Note: the PDK is modified. The flow below ran on ASAP7 with modified .lib files, in which the cells' delays, pin capacitances and power were randomly rescaled. The results are therefore not those of the original ASAP7. The other PDK files (.lef, .gds, wire RC) are unchanged.

## src/rtl/gray_step_arbiter.sv

```systemverilog
// Round-robin arbiter sharing one 3-bit Gray step counter between two requesters.
// Optional GRAY_ABORT_EN adds an Abort input that cuts a RUN short.
module gray_step_arbiter #(
    parameter int CNT_W = 4
) (
    input  logic             Clk,
    input  logic             Reset,
    input  logic [1:0]       Req,
    input  logic [CNT_W-1:0] Steps0,
    input  logic [CNT_W-1:0] Steps1,
`ifdef GRAY_ABORT_EN
    input  logic             Abort,
`endif
    output logic [1:0]       Grant,
    output logic             Busy,
    output logic             Done,
    output logic [2:0]       Snapshot,
    output logic             OvfSeen,
    output logic             GrayClr,
    output logic             GrayEn,
    input  logic [2:0]       GrayVal,
    input  logic             GrayOvf
);

    localparam logic [2:0] IDLE     = 3'd0;
    localparam logic [2:0] CLEAR    = 3'd1;
    localparam logic [2:0] RUN      = 3'd2;
    localparam logic [2:0] DONE     = 3'd3;
    localparam logic [2:0] WAIT_REL = 3'd4;

    logic [2:0]       state_q, state_d;
    logic [1:0]       grant_q, grant_d;
    logic [CNT_W-1:0] rem_q, rem_d;
    logic             last_q, last_d;
    logic             done_q, done_d;
    logic [2:0]       snap_q, snap_d;
    logic             ovf_q, ovf_d;
    logic             sel;
    logic             abort_w;

`ifdef GRAY_ABORT_EN
    assign abort_w = Abort;
`else
    assign abort_w = 1'b0;
`endif

    always_comb begin
        state_d = state_q;
        grant_d = grant_q;
        rem_d   = rem_q;
        last_d  = last_q;
        done_d  = 1'b0;
        snap_d  = snap_q;
        ovf_d   = ovf_q;
        // Contended: favour whoever was not granted last; otherwise the sole requester.
        sel     = (Req == 2'b11) ? ~last_q : Req[1];
        case (state_q)
            IDLE: begin
                if (|Req) begin
                    grant_d = sel ? 2'b10 : 2'b01;
                    last_d  = sel;
                    rem_d   = sel ? Steps1 : Steps0;
                    state_d = CLEAR;
                end
            end
            CLEAR: state_d = (rem_q != '0) ? RUN : DONE;
            RUN: begin
                if (abort_w) begin
                    state_d = DONE;
                end else begin
                    rem_d = rem_q - CNT_W'(1);
                    if (rem_q == CNT_W'(1)) state_d = DONE;
                end
            end
            DONE: begin
                snap_d  = GrayVal;
                ovf_d   = GrayOvf;
                done_d  = 1'b1;
                state_d = WAIT_REL;
            end
            WAIT_REL: begin
                if ((Req & grant_q) == 2'b00) begin
                    grant_d = 2'b00;
                    state_d = IDLE;
                end
            end
            default: state_d = IDLE;
        endcase
    end

    always_ff @(posedge Clk) begin
        if (Reset) begin
            state_q <= IDLE;
            grant_q <= 2'b00;
            rem_q   <= '0;
            last_q  <= 1'b1;
            done_q  <= 1'b0;
            snap_q  <= 3'b000;
            ovf_q   <= 1'b0;
        end else begin
            state_q <= state_d;
            grant_q <= grant_d;
            rem_q   <= rem_d;
            last_q  <= last_d;
            done_q  <= done_d;
            snap_q  <= snap_d;
            ovf_q   <= ovf_d;
        end
    end

    assign Grant    = grant_q;
    assign Busy     = (state_q != IDLE);
    assign Done     = done_q;
    assign Snapshot = snap_q;
    assign OvfSeen  = ovf_q;
    assign GrayClr  = (state_q == CLEAR);
    assign GrayEn   = (state_q == RUN) && !abort_w;

endmodule

```

## config.mk

```make
export PLATFORM = asap7
export DESIGN_NAME = gray_step_arbiter
export DESIGN_NICKNAME = d
export VERILOG_FILES = /design/src/rtl/gray_step_arbiter.sv
export SDC_FILE = /design/constraint.sdc
export NUM_CORES = 1
export LEC_CHECK = 0
export ABC_AREA = 1
export BC_NLDM_LIB_FILES = /design/modified/asap7sc7p5t_AO_RVT_FF_nldm_211120.lib /design/modified/asap7sc7p5t_INVBUF_RVT_FF_nldm_220122.lib /design/modified/asap7sc7p5t_OA_RVT_FF_nldm_211120.lib /design/modified/asap7sc7p5t_SIMPLE_RVT_FF_nldm_211120.lib /design/modified/asap7sc7p5t_SEQ_RVT_FF_nldm_220123.lib
export BUFFER_PORTS_ARGS = -buffer_cell BUFx2_ASAP7_75t_R
export CAP_MARGIN = 20
export CORE_MARGIN = 0.75
export CORE_UTILIZATION = 35
export CORNER = BC
export DETAILED_ROUTE_END_ITERATION = 12
export HOLD_SLACK_MARGIN = 2.0
export SKIP_LAST_GASP = 1
export SYNTH_ARGS = -nofsm -noshare
export SYNTH_HDL_FRONTEND = slang
export SYNTH_SLANG_ARGS = --single-unit
```

## constraint.sdc

```tcl
# times in ps, capacitances in fF
create_clock -name Clk -period 160 [get_ports Clk]
set_input_delay 16 -clock Clk [delete_from_list [all_inputs] [get_ports Clk]]
set_output_delay 16 -clock Clk [all_outputs]
set_load 5 [all_outputs]
```

## asap7_excerpts/config.mk

```make
# Excerpt of asap7/config.mk
# The design's config.mk overrides what is set with ?=.
export DONT_USE_CELLS          = *x1p*_ASAP7* *xp*_ASAP7*
export DONT_USE_CELLS          += SDF* ICG*
export IO_PLACER_H             ?= M4
export IO_PLACER_V             ?= M5
export PLACE_DENSITY ?= 0.60
export MIN_ROUTING_LAYER       ?= M2
export MIN_CLK_ROUTING_LAYER   ?= M4
export MAX_ROUTING_LAYER       ?= M7
```

## asap7_excerpts/tech.lef

```lef
# Excerpt of asap7/lef/asap7_tech_1x_201209.lef
LAYER M1
  TYPE ROUTING ;
  DIRECTION VERTICAL ;
  PITCH 0.036 ;
  WIDTH 0.018 ;
END M1
LAYER M2
  TYPE ROUTING ;
  DIRECTION HORIZONTAL ;
  WIDTH 0.018 ;
  PITCH 0.045 0.036 ;
END M2
LAYER M3
  TYPE ROUTING ;
  DIRECTION VERTICAL ;
  PITCH 0.036 ;
  WIDTH 0.018 ;
END M3
LAYER M4
  TYPE ROUTING ;
  DIRECTION HORIZONTAL ;
  PITCH 0.048 ;
  WIDTH 0.024 ;
END M4
LAYER M5
  TYPE ROUTING ;
  DIRECTION VERTICAL ;
  PITCH 0.048 ;
  WIDTH 0.024 ;
END M5
LAYER M6
  TYPE ROUTING ;
  DIRECTION HORIZONTAL ;
  PITCH 0.064 ;
  WIDTH 0.032 ;
END M6
LAYER M7
  TYPE ROUTING ;
  DIRECTION VERTICAL ;
  PITCH 0.064 ;
  WIDTH 0.032 ;
  TYPE ROUTING ;
  DIRECTION VERTICAL ;
END M7
# Excerpt of asap7/lef/asap7sc7p5t_28_R_1x_220121a.lef
SITE asap7sc7p5t
  CLASS CORE ;
  SIZE 0.054 BY 0.270 ;
END asap7sc7p5t
```

## asap7_excerpts/setRC.tcl

```tcl
# Excerpt of asap7/setRC.tcl
# kohm/um and fF/um, for estimates until the routed wires are extracted.
set_layer_rc -layer M2 -resistance 4.62311E-02 -capacitance 1.84542E-01
set_layer_rc -layer M3 -resistance 3.63251E-02 -capacitance 1.53955E-01
set_layer_rc -layer M4 -resistance 2.03083E-02 -capacitance 1.89434E-01
set_layer_rc -layer M5 -resistance 1.93005E-02 -capacitance 1.71593E-01
set_layer_rc -layer M6 -resistance 1.18619E-02 -capacitance 1.76146E-01
set_layer_rc -layer M7 -resistance 1.25311E-02 -capacitance 1.47030E-01
set_wire_rc -signal -resistance 3.23151E-02 -capacitance 1.73323E-01
set_wire_rc -clock -resistance 5.13971E-02 -capacitance 1.44549E-01
```

## asap7_excerpts/modified/cells.lib

```liberty
/* Modified .lib (not the original ASAP7 values) */
/* An excerpt, not the whole library; the values are the modified ones that the flow read. It holds,
   for a selection of cell families, the type with the most instances after synthesis. Some cells of
   the worst setup path after layout are included. Some of that path's arcs have their delay table,
   with only the index points near the path's slews and loads. Further tables are examples, with
   their first few index points only. All files have the units and conditions of the first. Other
   cells, attributes and tables are omitted. */
/* /design/modified/asap7sc7p5t_AO_RVT_FF_nldm_211120.lib (modified) */
library (asap7sc7p5t_AO_RVT_FF_nldm_211120) {
  delay_model : table_lookup;
  capacitive_load_unit (1,ff);
  leakage_power_unit : "1pW";
  time_unit : "1ps";
  voltage_unit : "1V";
  nom_voltage : 0.77;
  lu_table_template (delay_template_7x7_x1) {
    variable_1 : input_net_transition;
    variable_2 : total_output_net_capacitance;
  }
  cell (AOI21x1_ASAP7_75t_R) {
    area : 0.11664;
    leakage_power () {
      value : 64.6341;
    }
    pin (Y) {
      direction : output;
      function : "(!A1 * !B) + (!A2 * !B)";
      max_capacitance : 23.04;
      timing () {
        related_pin : "A1";
        timing_sense : negative_unate;
        timing_type : combinational;
        cell_rise (delay_template_7x7_x1) {
          index_1 ("5, 10, 20");
          index_2 ("0.36, 0.72, 1.44");
          values ( \
            "5.90846, 6.93433, 8.88896", \
            "6.83927, 7.97972, 9.96821", \
            "8.11276, 9.42594, 11.7704" \
          );
        }
      }
    }
    pin (A1) {
      direction : input;
      capacitance : 1.1778;
    }
    pin (A2) {
      direction : input;
      capacitance : 1.03528;
    }
    pin (B) {
      direction : input;
      capacitance : 1.17954;
    }
  }
}
/* /design/modified/asap7sc7p5t_INVBUF_RVT_FF_nldm_220122.lib (modified) */
library (asap7sc7p5t_INVBUF_RVT_FF_nldm_211120) {
  lu_table_template (delay_template_7x7_x1) {
    variable_1 : input_net_transition;
    variable_2 : total_output_net_capacitance;
  }
  power_lut_template (power_template_7x7_x1) {
    variable_1 : input_transition_time;
    variable_2 : total_output_net_capacitance;
  }
  cell (BUFx6f_ASAP7_75t_R) {
    area : 0.1458;
    leakage_power () {
      value : 336.6;
    }
    pin (Y) {
      direction : output;
      function : "A";
      max_capacitance : 184.32;
      timing () {
        related_pin : "A";
        timing_sense : positive_unate;
        timing_type : combinational;
        cell_rise (delay_template_7x7_x1) {
          index_1 ("10, 20");
          index_2 ("2.88, 5.76");
          values ( \
            "14.1583, 16.0343", \
            "16.9723, 18.8701" \
          );
        }
      }
    }
    pin (A) {
      direction : input;
      capacitance : 1.5198;
    }
  }
  cell (INVx1_ASAP7_75t_R) {
    area : 0.04374;
    leakage_power () {
      value : 28.0499;
    }
    pin (Y) {
      direction : output;
      function : "!A";
      max_capacitance : 46.08;
      internal_power () {
        related_pin : "A";
        rise_power (power_template_7x7_x1) {
          index_1 ("5, 10, 20");
          index_2 ("0.72, 1.44");
          values ( \
            "0.134258, 0.138273", \
            "0.129267, 0.131684", \
            "0.131011, 0.131955" \
          );
        }
      }
    }
    pin (A) {
      direction : input;
      capacitance : 0.690553;
    }
  }
  cell (INVx2_ASAP7_75t_R) {
    area : 0.05832;
    pin (Y) {
      direction : output;
      function : "!A";
      max_capacitance : 92.16;
      timing () {
        related_pin : "A";
        timing_sense : negative_unate;
        timing_type : combinational;
        cell_rise (delay_template_7x7_x1) {
          index_1 ("20, 40, 80");
          index_2 ("1.44, 2.88");
          values ( \
            "8.58931, 11.7134", \
            "11.4171, 15.5491", \
            "15.3322, 20.9708" \
          );
        }
      }
    }
    pin (A) {
      direction : input;
      capacitance : 1.33365;
    }
  }
}
/* /design/modified/asap7sc7p5t_OA_RVT_FF_nldm_211120.lib (modified) */
library (asap7sc7p5t_OA_RVT_FF_nldm_211120) {
  lu_table_template (delay_template_7x7_x1) {
    variable_1 : input_net_transition;
    variable_2 : total_output_net_capacitance;
  }
  power_lut_template (power_template_7x7_x1) {
    variable_1 : input_transition_time;
    variable_2 : total_output_net_capacitance;
  }
  cell (OAI21x1_ASAP7_75t_R) {
    area : 0.11664;
    leakage_power () {
      value : 100.732;
    }
    pin (Y) {
      direction : output;
      function : "(!A1 * !A2) + (!B)";
      max_capacitance : 46.08;
      timing () {
        related_pin : "A1";
        timing_sense : negative_unate;
        timing_type : combinational;
        cell_rise (delay_template_7x7_x1) {
          index_1 ("5, 10");
          index_2 ("0.72, 1.44, 2.88");
          values ( \
            "5.79432, 7.25043, 10.0677", \
            "6.93844, 8.3717, 11.1976" \
          );
        }
      }
      internal_power () {
        related_pin : "B";
        when : "(!A1 * A2)";
        rise_power (power_template_7x7_x1) {
          index_1 ("5, 10, 20");
          index_2 ("0.72, 1.44, 2.88");
          values ( \
            "0.336248, 0.34275, 0.351793", \
            "0.328459, 0.332382, 0.340672", \
            "0.328552, 0.331529, 0.334631" \
          );
        }
      }
    }
    pin (A1) {
      direction : input;
      capacitance : 1.17725;
    }
    pin (A2) {
      direction : input;
      capacitance : 1.02497;
    }
    pin (B) {
      direction : input;
      capacitance : 1.30995;
    }
  }
}
/* /design/modified/asap7sc7p5t_SIMPLE_RVT_FF_nldm_211120.lib (modified) */
library (asap7sc7p5t_SIMPLE_RVT_FF_nldm_250407) {
  lu_table_template (delay_template_7x7) {
    variable_1 : input_net_transition;
    variable_2 : total_output_net_capacitance;
  }
  cell (AND2x2_ASAP7_75t_R) {
    area : 0.08748;
    cell_leakage_power : 79.5089;
    leakage_power () {
      value : 79.5089;
    }
    pin (Y) {
      direction : output;
      function : "(A * B)";
      max_capacitance : 92.16;
    }
    pin (A) {
      direction : input;
      capacitance : 0.571182;
    }
    pin (B) {
      direction : input;
      capacitance : 0.582781;
    }
  }
  cell (AND3x2_ASAP7_75t_R) {
    area : 0.10206;
    pin (Y) {
      direction : output;
      function : "(A * B * C)";
      max_capacitance : 92.16;
      timing () {
        related_pin : "A";
        timing_sense : positive_unate;
        timing_type : combinational;
        cell_rise (delay_template_7x7) {
          index_1 ("10, 20");
          index_2 ("2.88, 5.76");
          values ( \
            "16.8085, 20.2081", \
            "18.7432, 22.1367" \
          );
        }
      }
    }
    pin (A) {
      direction : input;
      capacitance : 0.660667;
    }
    pin (B) {
      direction : input;
      capacitance : 0.618458;
    }
    pin (C) {
      direction : input;
      capacitance : 0.651973;
    }
  }
  cell (NAND2x1_ASAP7_75t_R) {
    area : 0.08748;
    cell_leakage_power : 61.3392;
    leakage_power () {
      value : 61.3392;
    }
    pin (Y) {
      direction : output;
      function : "(!A) + (!B)";
      max_capacitance : 46.08;
      timing () {
        related_pin : "A";
        timing_sense : negative_unate;
        timing_type : combinational;
        cell_rise (delay_template_7x7) {
          index_1 ("5, 10");
          index_2 ("0.72, 1.44");
          values ( \
            "6.5917, 8.29362", \
            "7.98488, 9.69697" \
          );
        }
      }
    }
    pin (A) {
      direction : input;
      capacitance : 1.1653;
    }
    pin (B) {
      direction : input;
      capacitance : 1.16699;
    }
  }
  cell (NOR2x1_ASAP7_75t_R) {
    area : 0.08748;
    cell_leakage_power : 49.5427;
    leakage_power () {
      value : 49.5427;
    }
    pin (Y) {
      direction : output;
      function : "(!A * !B)";
      max_capacitance : 46.08;
      timing () {
        related_pin : "A";
        timing_sense : negative_unate;
        timing_type : combinational;
        cell_rise (delay_template_7x7) {
          index_1 ("5, 10");
          index_2 ("0.72, 1.44, 2.88");
          values ( \
            "5.83477, 7.45926, 10.6366", \
            "6.88282, 8.55916, 11.7524" \
          );
        }
      }
    }
    pin (A) {
      direction : input;
      capacitance : 1.1766;
    }
    pin (B) {
      direction : input;
      capacitance : 1.19253;
    }
  }
  cell (OR2x2_ASAP7_75t_R) {
    area : 0.08748;
    cell_leakage_power : 79.0313;
    leakage_power () {
      value : 79.0313;
    }
    pin (Y) {
      direction : output;
      function : "(A) + (B)";
      max_capacitance : 92.16;
      timing () {
        related_pin : "A";
        timing_sense : positive_unate;
        timing_type : combinational;
        cell_rise (delay_template_7x7) {
          index_1 ("5, 10");
          index_2 ("1.44, 2.88, 5.76");
          values ( \
            "10.5699, 12.3129, 15.3854", \
            "11.7249, 13.4633, 16.5415" \
          );
        }
      }
    }
    pin (A) {
      direction : input;
      capacitance : 0.614307;
    }
    pin (B) {
      direction : input;
      capacitance : 0.612085;
    }
  }
  cell (XOR2x2_ASAP7_75t_R) {
    area : 0.16038;
    cell_leakage_power : 165.606;
    leakage_power () {
      value : 165.606;
    }
    pin (Y) {
      direction : output;
      function : "(A * !B) + (!A * B)";
      max_capacitance : 92.16;
      timing () {
        related_pin : "A";
        timing_sense : non_unate;
        timing_type : combinational;
        cell_rise (delay_template_7x7) {
          index_1 ("5, 10");
          index_2 ("1.44, 2.88");
          values ( \
            "30.2775, 33.666", \
            "32.2007, 35.5947" \
          );
        }
      }
    }
    pin (A) {
      direction : input;
      capacitance : 0.91616;
    }
    pin (B) {
      direction : input;
      capacitance : 0.995201;
    }
  }
}
/* /design/modified/asap7sc7p5t_SEQ_RVT_FF_nldm_220123.lib (modified) */
library (asap7sc7p5t_SEQ_RVT_FF_nldm_220123) {
  lu_table_template (delay_template_7x7) {
    variable_1 : input_net_transition;
    variable_2 : total_output_net_capacitance;
  }
  power_lut_template (passive_power_template_7x1) {
    variable_1 : input_transition_time;
  }
  cell (DFFHQNx1_ASAP7_75t_R) {
    area : 0.2916;
    leakage_power () {
      value : 192.893;
    }
    pin (QN) {
      direction : output;
      function : "IQN";
      max_capacitance : 46.08;
    }
    pin (CLK) {
      direction : input;
      capacitance : 0.51679;
      internal_power () {
        when : "(!D * !QN)";
        fall_power (passive_power_template_7x1) {
          index_1 ("5, 10, 20");
          values ( \
            "0.875926, 0.868855, 0.862562" \
          );
        }
      }
    }
    pin (D) {
      direction : input;
      capacitance : 0.615136;
    }
    ff (IQN,IQNN) {
      clocked_on : "CLK";
      next_state : "!D";
    }
  }
  cell (DFFHQNx2_ASAP7_75t_R) {
    area : 0.30618;
    pin (QN) {
      direction : output;
      function : "IQN";
      max_capacitance : 92.16;
      timing () {
        related_pin : "CLK";
        timing_sense : non_unate;
        timing_type : rising_edge;
        cell_fall (delay_template_7x7) {
          index_1 ("20, 40");
          index_2 ("2.88, 5.76, 11.52");
          values ( \
            "56.9595, 64.6569, 76.2104", \
            "61.6228, 69.3154, 80.8671" \
          );
        }
      }
    }
    pin (CLK) {
      direction : input;
      capacitance : 0.516739;
    }
    pin (D) {
      direction : input;
      capacitance : 0.615337;
    }
    ff (IQN,IQNN) {
      clocked_on : "CLK";
      next_state : "!D";
    }
  }
}
```

# results with the modified .lib
# Yosys cells after proc, flatten, opt, wreduce, memory -nomap -nowiden
# Index checks and enable logic that the tools add are counted.
dict set report word_totals {
  regBits 15
  latch_bits 0
  ramBits 0
  rom_bits 0
  inputBits 16
  out_inout_bits 10
  elab_cells 44
  mem_count 0
}
dict set report op_classes {
  add_sub_neg 1
  n_mul 0
  div 0
  magnitude_cmp 0
  n_eq_ne 9
  shifts 0
  mux 14
  bitwise_logic 2
  reduce_logical 11
}
# op n
set ops {}
lappend ops {{case mux 3 bit (5 select lines)} 1}
lappend ops {{2-to-1 mux 3 bit} 3}
lappend ops {{2-to-1 mux 4 bit} 2}
lappend ops {{case mux 4 bit (2 select lines)} 1}
lappend ops {{equality test 3 x 2 -> 1 bit (second input constant)} 2}
lappend ops {{2-to-1 mux 2 bit} 3}
lappend ops {{!= test 2 bit (second input constant)} 3}
lappend ops {{AND reduction 3 bit} 2}
lappend ops {{equality test 4 x 1 -> 1 bit (second input constant)} 1}
lappend ops {{case mux 2 bit (2 select lines)} 1}
lappend ops {{AND reduction 2 bit} 2}
lappend ops {{nonzero test 2 bit} 2}
lappend ops {{nonzero test 4 bit} 1}
lappend ops {{subtractor 4 x 1 -> 4 bit (second input constant)} 1}
lappend ops {{equality test 3 x 1 -> 1 bit (second input constant)} 1}
lappend ops {{equality test 3 bit (second input constant)} 1}
lappend ops {{logical NOT 3 bit} 1}
lappend ops {{2-to-1 mux 1 bit} 3}
lappend ops {{nonzero test 3 bit} 1}
lappend ops {{bitwise AND 2 bit} 1}
lappend ops {{equality test 2 bit (second input constant)} 1}
lappend ops {{logical NOT 2 bit} 1}
lappend ops {{OR reduction 2 bit} 1}
lappend ops {{NOT 1 bit} 1}

# Logic depth before layout (Yosys ltp)
dict set report logic_depth {
  word_depth 5
  mapped_depth 8
  depth_no_buf 7
}

# Worst setup path before layout
# No wires, ideal clock.
dict set report synth_timing {
  path_type {reg-to-reg}
  startpoint {reg state_q[2]}
  endpoint {reg rem_q[2]}
  setup_time_ps 17.4
  t_arrival_ps 137.7
  required_time_ps 142.6
  setup_slack_ps 4.9
  path_stages_with_launch 8
  path_buffers 1
  synth_period_minus_slack_ps 155.1
  cell_sequence {DFFHQNx1 -> NAND2x2 -> INVx2 -> OA21x2 -> BUFx6f -> OR2x2 -> OAI21x1 -> AND2x4}
}
dict set report synth_via {
  elab_chain_cells 3
  elab_cells_between_ends 6
  cone_classes {2 x eq/ne; 1 x mux; 3 x reduce/logical}
}
# element line
set synth_rtl {}
lappend synth_rtl {{from (decl)} 31} ;# logic [2:0] state_q, state_d;
lappend synth_rtl {{from (signal assigned)} 101} ;# state_q <= state_d;
lappend synth_rtl {{equality test 3 x 2 -> 1 bit or logical NOT 3 bit (tied branches)} 57} ;# case (state_q)
lappend synth_rtl {{nonzero test 2 bit (no source line) or != test 2 bit (tied branches)} -}
lappend synth_rtl {{AND reduction 2 bit (no source line)} -}
lappend synth_rtl {{to (signal assigned)} 103} ;# rem_q <= rem_d;
lappend synth_rtl {{to (decl)} 33} ;# logic [CNT_W-1:0] rem_q, rem_d;
# Parallel ways exist; a longest one is shown, timed or not.
# A chain may end at the register's enable or synchronous reset.

# Final worst setup path
dict set report layout_timing {
  startpoint {reg state_q[0]}
  endpoint {out GrayClr}
}
dict set report layout_via {
  elab_chain_cells 1
}
# element line
set layout_rtl {}
lappend layout_rtl {{equality test 3 x 1 -> 1 bit} 116} ;# assign GrayClr = (state_q == CLEAR);
lappend layout_rtl {{to (decl)} 19} ;# output logic GrayClr,
# No other way between the ends.

# Cells and area after synthesis, for the excerpt's cell types
# lib_cell n total_area_um2
set synth_cell_usage {}
lappend synth_cell_usage {INVx1 24 1.050}
lappend synth_cell_usage {DFFHQNx1 15 4.374}
lappend synth_cell_usage {OAI21x1 13 1.516}
lappend synth_cell_usage {NAND2x1 12 1.050}
lappend synth_cell_usage {AND2x2 10 0.875}
lappend synth_cell_usage {NOR2x1 9 0.787}
lappend synth_cell_usage {INVx2 4 0.233}
lappend synth_cell_usage {AOI21x1 3 0.350}
lappend synth_cell_usage {XOR2x2 1 0.160}
lappend synth_cell_usage {BUFx6f 1 0.146}
lappend synth_cell_usage {OR2x2 1 0.087}
lappend synth_cell_usage {{types not in the excerpt (12)} 32 3.455}
lappend synth_cell_usage {{all cells} 125 14.084}

# Cell delays on the worst setup path of the routed design
# Extracted parasitics: loads include the wires, and delays are computed at the effective capacitance, not at the whole load.
dict set report layout_path_start {
  path_type {reg-to-output}
  launch_clk_at_ps 37.1
}
# lib_cell arc edge_in_out wire_delay_in_ps in_slew_ps load_cap_fF arc_delay_ps
set layout_path_arcs {}
lappend layout_path_arcs {DFFHQNx2 {CLK -> QN} {rise -> fall} 0.0 25.4 6.11 66.4}
lappend layout_path_arcs {INVx2 {A -> Y} {fall -> rise} 0.5 35.5 1.77 11.6}
lappend layout_path_arcs {AND3x2 {A -> Y} {rise -> rise} 0.2 14.1 3.14 17.8}
lappend layout_path_arcs {BUFx6f {A -> Y} {rise -> rise} 0.3 11.3 5.38 15.8}
dict set report layout_capture {
  t_arrival_ps 150.5
  required_time_ps 144.0
  setup_slack_ps -6.5
}

# results with the modified .lib
==> results.txt <==
Setup ws final - -6.47 ps
Clock Skew - 3.49 ps
Storage element area - 4.42 sq um
P&R area growth vs syn - 35.7%
Layout Cells excl Fill - 214
Htree depth - 1
CP startpoint kind - flop
Num rows - 23
Hold Slack - 3.33 ps
Register area share after synthesis - 31.1%
Clk pwr share - 12.4%
Min Tclk post-route - 166 ps
Combinational share of power - 51.4%
Max-slew headroom - 72.7%
Final Power - 701 uW
Final setup fails - 4
VDD IR max - 8.19 mV
Initial Util - 35.9%
CTS tree - done
Clk buf depth - 2
Psw - 285 uW
Failing checks - negative setup slack
Initial DRC count - 13
Clk slew on worst S/H paths - 25 ps
Gr usage total - 5.60%
M2 WL - 106 um
Switching Fraction - 40.6%
Routed WL - 249 um
Status - finished with violations
Synthesized area - 14.1 sq um
Synth Area per Inst - 0.113 sq um
Worst slew pin tran - 87.4 ps
Routed wl M4 - 16 um
Fill cell count - 209
Main combinational cell family by area after synthesis - simple AND/OR/NAND/NOR gates
Worst endpoint required time - 144 ps
Synthesized net count - 141
Io pins - 26
Adder-Cell Fraction of Synth Area - 0%
Yosys reg bits - 15
Crit Path Max Fanout - 4
Fin util - 48.7%
Class of the worst hold path - input pin to flop
CTS Sinks - 15
Warnings, synthesis - 1
Pint - 416 uW
Number of max-cap violations - 0
Worst-Skew Late Latency - 38 ps
Wire length on M3 - 115 um
Part of the cycle the worst path needs - 104%
Width of the die - 7.84 um
Worst Setup Path Type - flop to primary output
Area of the multi-input gates - 8.12 sq um
Cell count after placement - 194
First drt pass iteration count - 2
Global-route wire length before repair - 432 um
Final #Nets - 185
PortBufs - 25
Core Region - 39.2 sq um
FMAX - 6.01 GHz
Average wire per standard cell - 1.16 um
Routed vias - 1079
DRT antenna net count - 0
Hpwl dp - 186 um
Ranking of synthesized cells by area - DFFHQNx1, OAI21x1, INVx1
Leakage - 0.0133 uW
Overflow after GRT - 0
Ant diodes - 0
Die height - 7.84 um
Vias per cell - 5.04
Slew Limit Fails - 0
Fraction of layout cells with a size suffix above 1 - 56.0%
Compound-gate portion of the synthesized area - 25.1%
Vias in the first global route - 1098
Final Hold Vio Count - 0
TritonCTS buffer count - 3
CTS root buf - BUFx2
Largest net degree at the start of global routing - 15
DRC violation count after routing - 0
Gpl congestion - 0.482
WP data arrival - 150 ps
Simple-gate share of the synthesized area - 29.7%
DIE AREA - 61.5 sq um
CP endpoint kind - primary output
Seq pwr share - 36.2%
XOR/XNOR Fraction of Synth Area - 1.14%
Area leader, netlist - DFFHQNx1
RSZ-0062 raised after global routing - true
Mapped Cells - 125
Netlist cell types - 23
Share of the synthesized area in the top cell type - 31.1%
P per Cell Area - 36700 nW/um^2
kinds of logic after synthesis:
kind of cell           after synthesis
AO/OA/AOI/OAI                       32
flip-flops                          15
AND/OR/NAND/NOR                     43
buffers and inverters               34
XOR/XNOR                             1
power groups by stage:
stage	Clock (uW)	Combinational, uW	Sequential [uW]
after global routing	92.6	378	256
after global placement	0	298	260
after detailed placement	0	299	261
after floorplan	0	256	258
after CTS	87.9	352	254
final	86.9	360	254
cells in the mapped netlist, drive strengths merged:
cell type,count
INV,31
DFFHQN,15
NAND2,14
OAI21,13
AND2,12
NOR2,11
OA21,10
AND3,4
OA211,4
AOI21,3
BUF,3
AO21,2
NAND3,1
OR2,1
XOR2,1
layout make-up:
| class | count | share of cell area (%) |
|---|---|---|
| clock buffer | 3 | 1.14 |
| clock inverter | 1 | 0.458 |
| inverter | 31 | 8.16 |
| multi-input combinational | 76 | 42.5 |
| sequential | 15 | 23.1 |
| tap | 46 | 7.02 |
| timing repair buffer | 42 | 17.6 |
sequential cells by signal, summed over array words and instances, names as in the netlist:
signal,cells
Done,1
Grant,2
OvfSeen,1
Snapshot,3
state_q,3
rem_q,4
last_q,1
through the flow:
| stage | setup TNS (ps) | instance area (sq um) | worst slack [ps] |
|---|---|---|---|
| floorplan | 0 | 14.1 | 4.90 |
| CTS | -7.78 | 18.9 | -3.97 |
| global route | -38.8 | 19.1 | -10.1 |
| global placement | 0 | 17.0 | 7.01 |
| detailed placement | 0 | 17.0 | 4.57 |
| finish | -12.2 | 19.1 | -6.47 |
path summary, 6_finish.rpt:
check | from | end | slack, ps | cells after the start
worst max-delay path | state_q[0]$_SDFFE_PP0P_ | GrayClr | -6 | 3
worst min-delay path | Req[1] | rem_q[0]$_SDFFE_PP0P_ | 3 | 4
worst max register to register | state_q[2]$_SDFFE_PP0P_ | rem_q[0]$_SDFFE_PP0P_ | -0.6 | 7
worst min register to register | Grant[1]$_SDFFE_PP0P_ | Grant[1]$_SDFFE_PP0P_ | 49 | 3
critical path, cell delays in order (launching register included):
cell and delay [ps]:
DFFHQNx2 66, INVx2 12, AND3x2 18, BUFx6f 16
routing by layer:
layer	up-vias	global-route usage [%]	part of all wire, %
M1	467	-	-
M2	541	12.8	43
M3	53	11.0	46
M4	18	1.75	6.4
M5	0	1.70	4.4
M6	0	0	0
M7	-	0	0
timing repair:
| item | CTS | global route |
|---|---|---|
| hold endpoints to repair | 6 | 0 |
| setup buffers | 6 | 1 |
| gates cloned | 0 | 0 |
| pin swaps | 2 | 2 |
| endpoints found under the setup margin | 3 | 8 |
| hold buffers | 9 | 0 |
| gates resized for setup | 15 | 2 |
cell usage in the layout, fill, tap and decap left out, drive strengths merged:
cell type / n
BUF: 45
INV: 32
DFFHQN: 15
NAND2: 14
OAI21: 13
AND2: 12
NOR2: 11
OA21: 10
OA211: 4
AND3: 4
AOI21: 3
AO21: 2
NAND3: 1
OR2: 1
XOR2: 1
(Power assumes the default switching activity.)
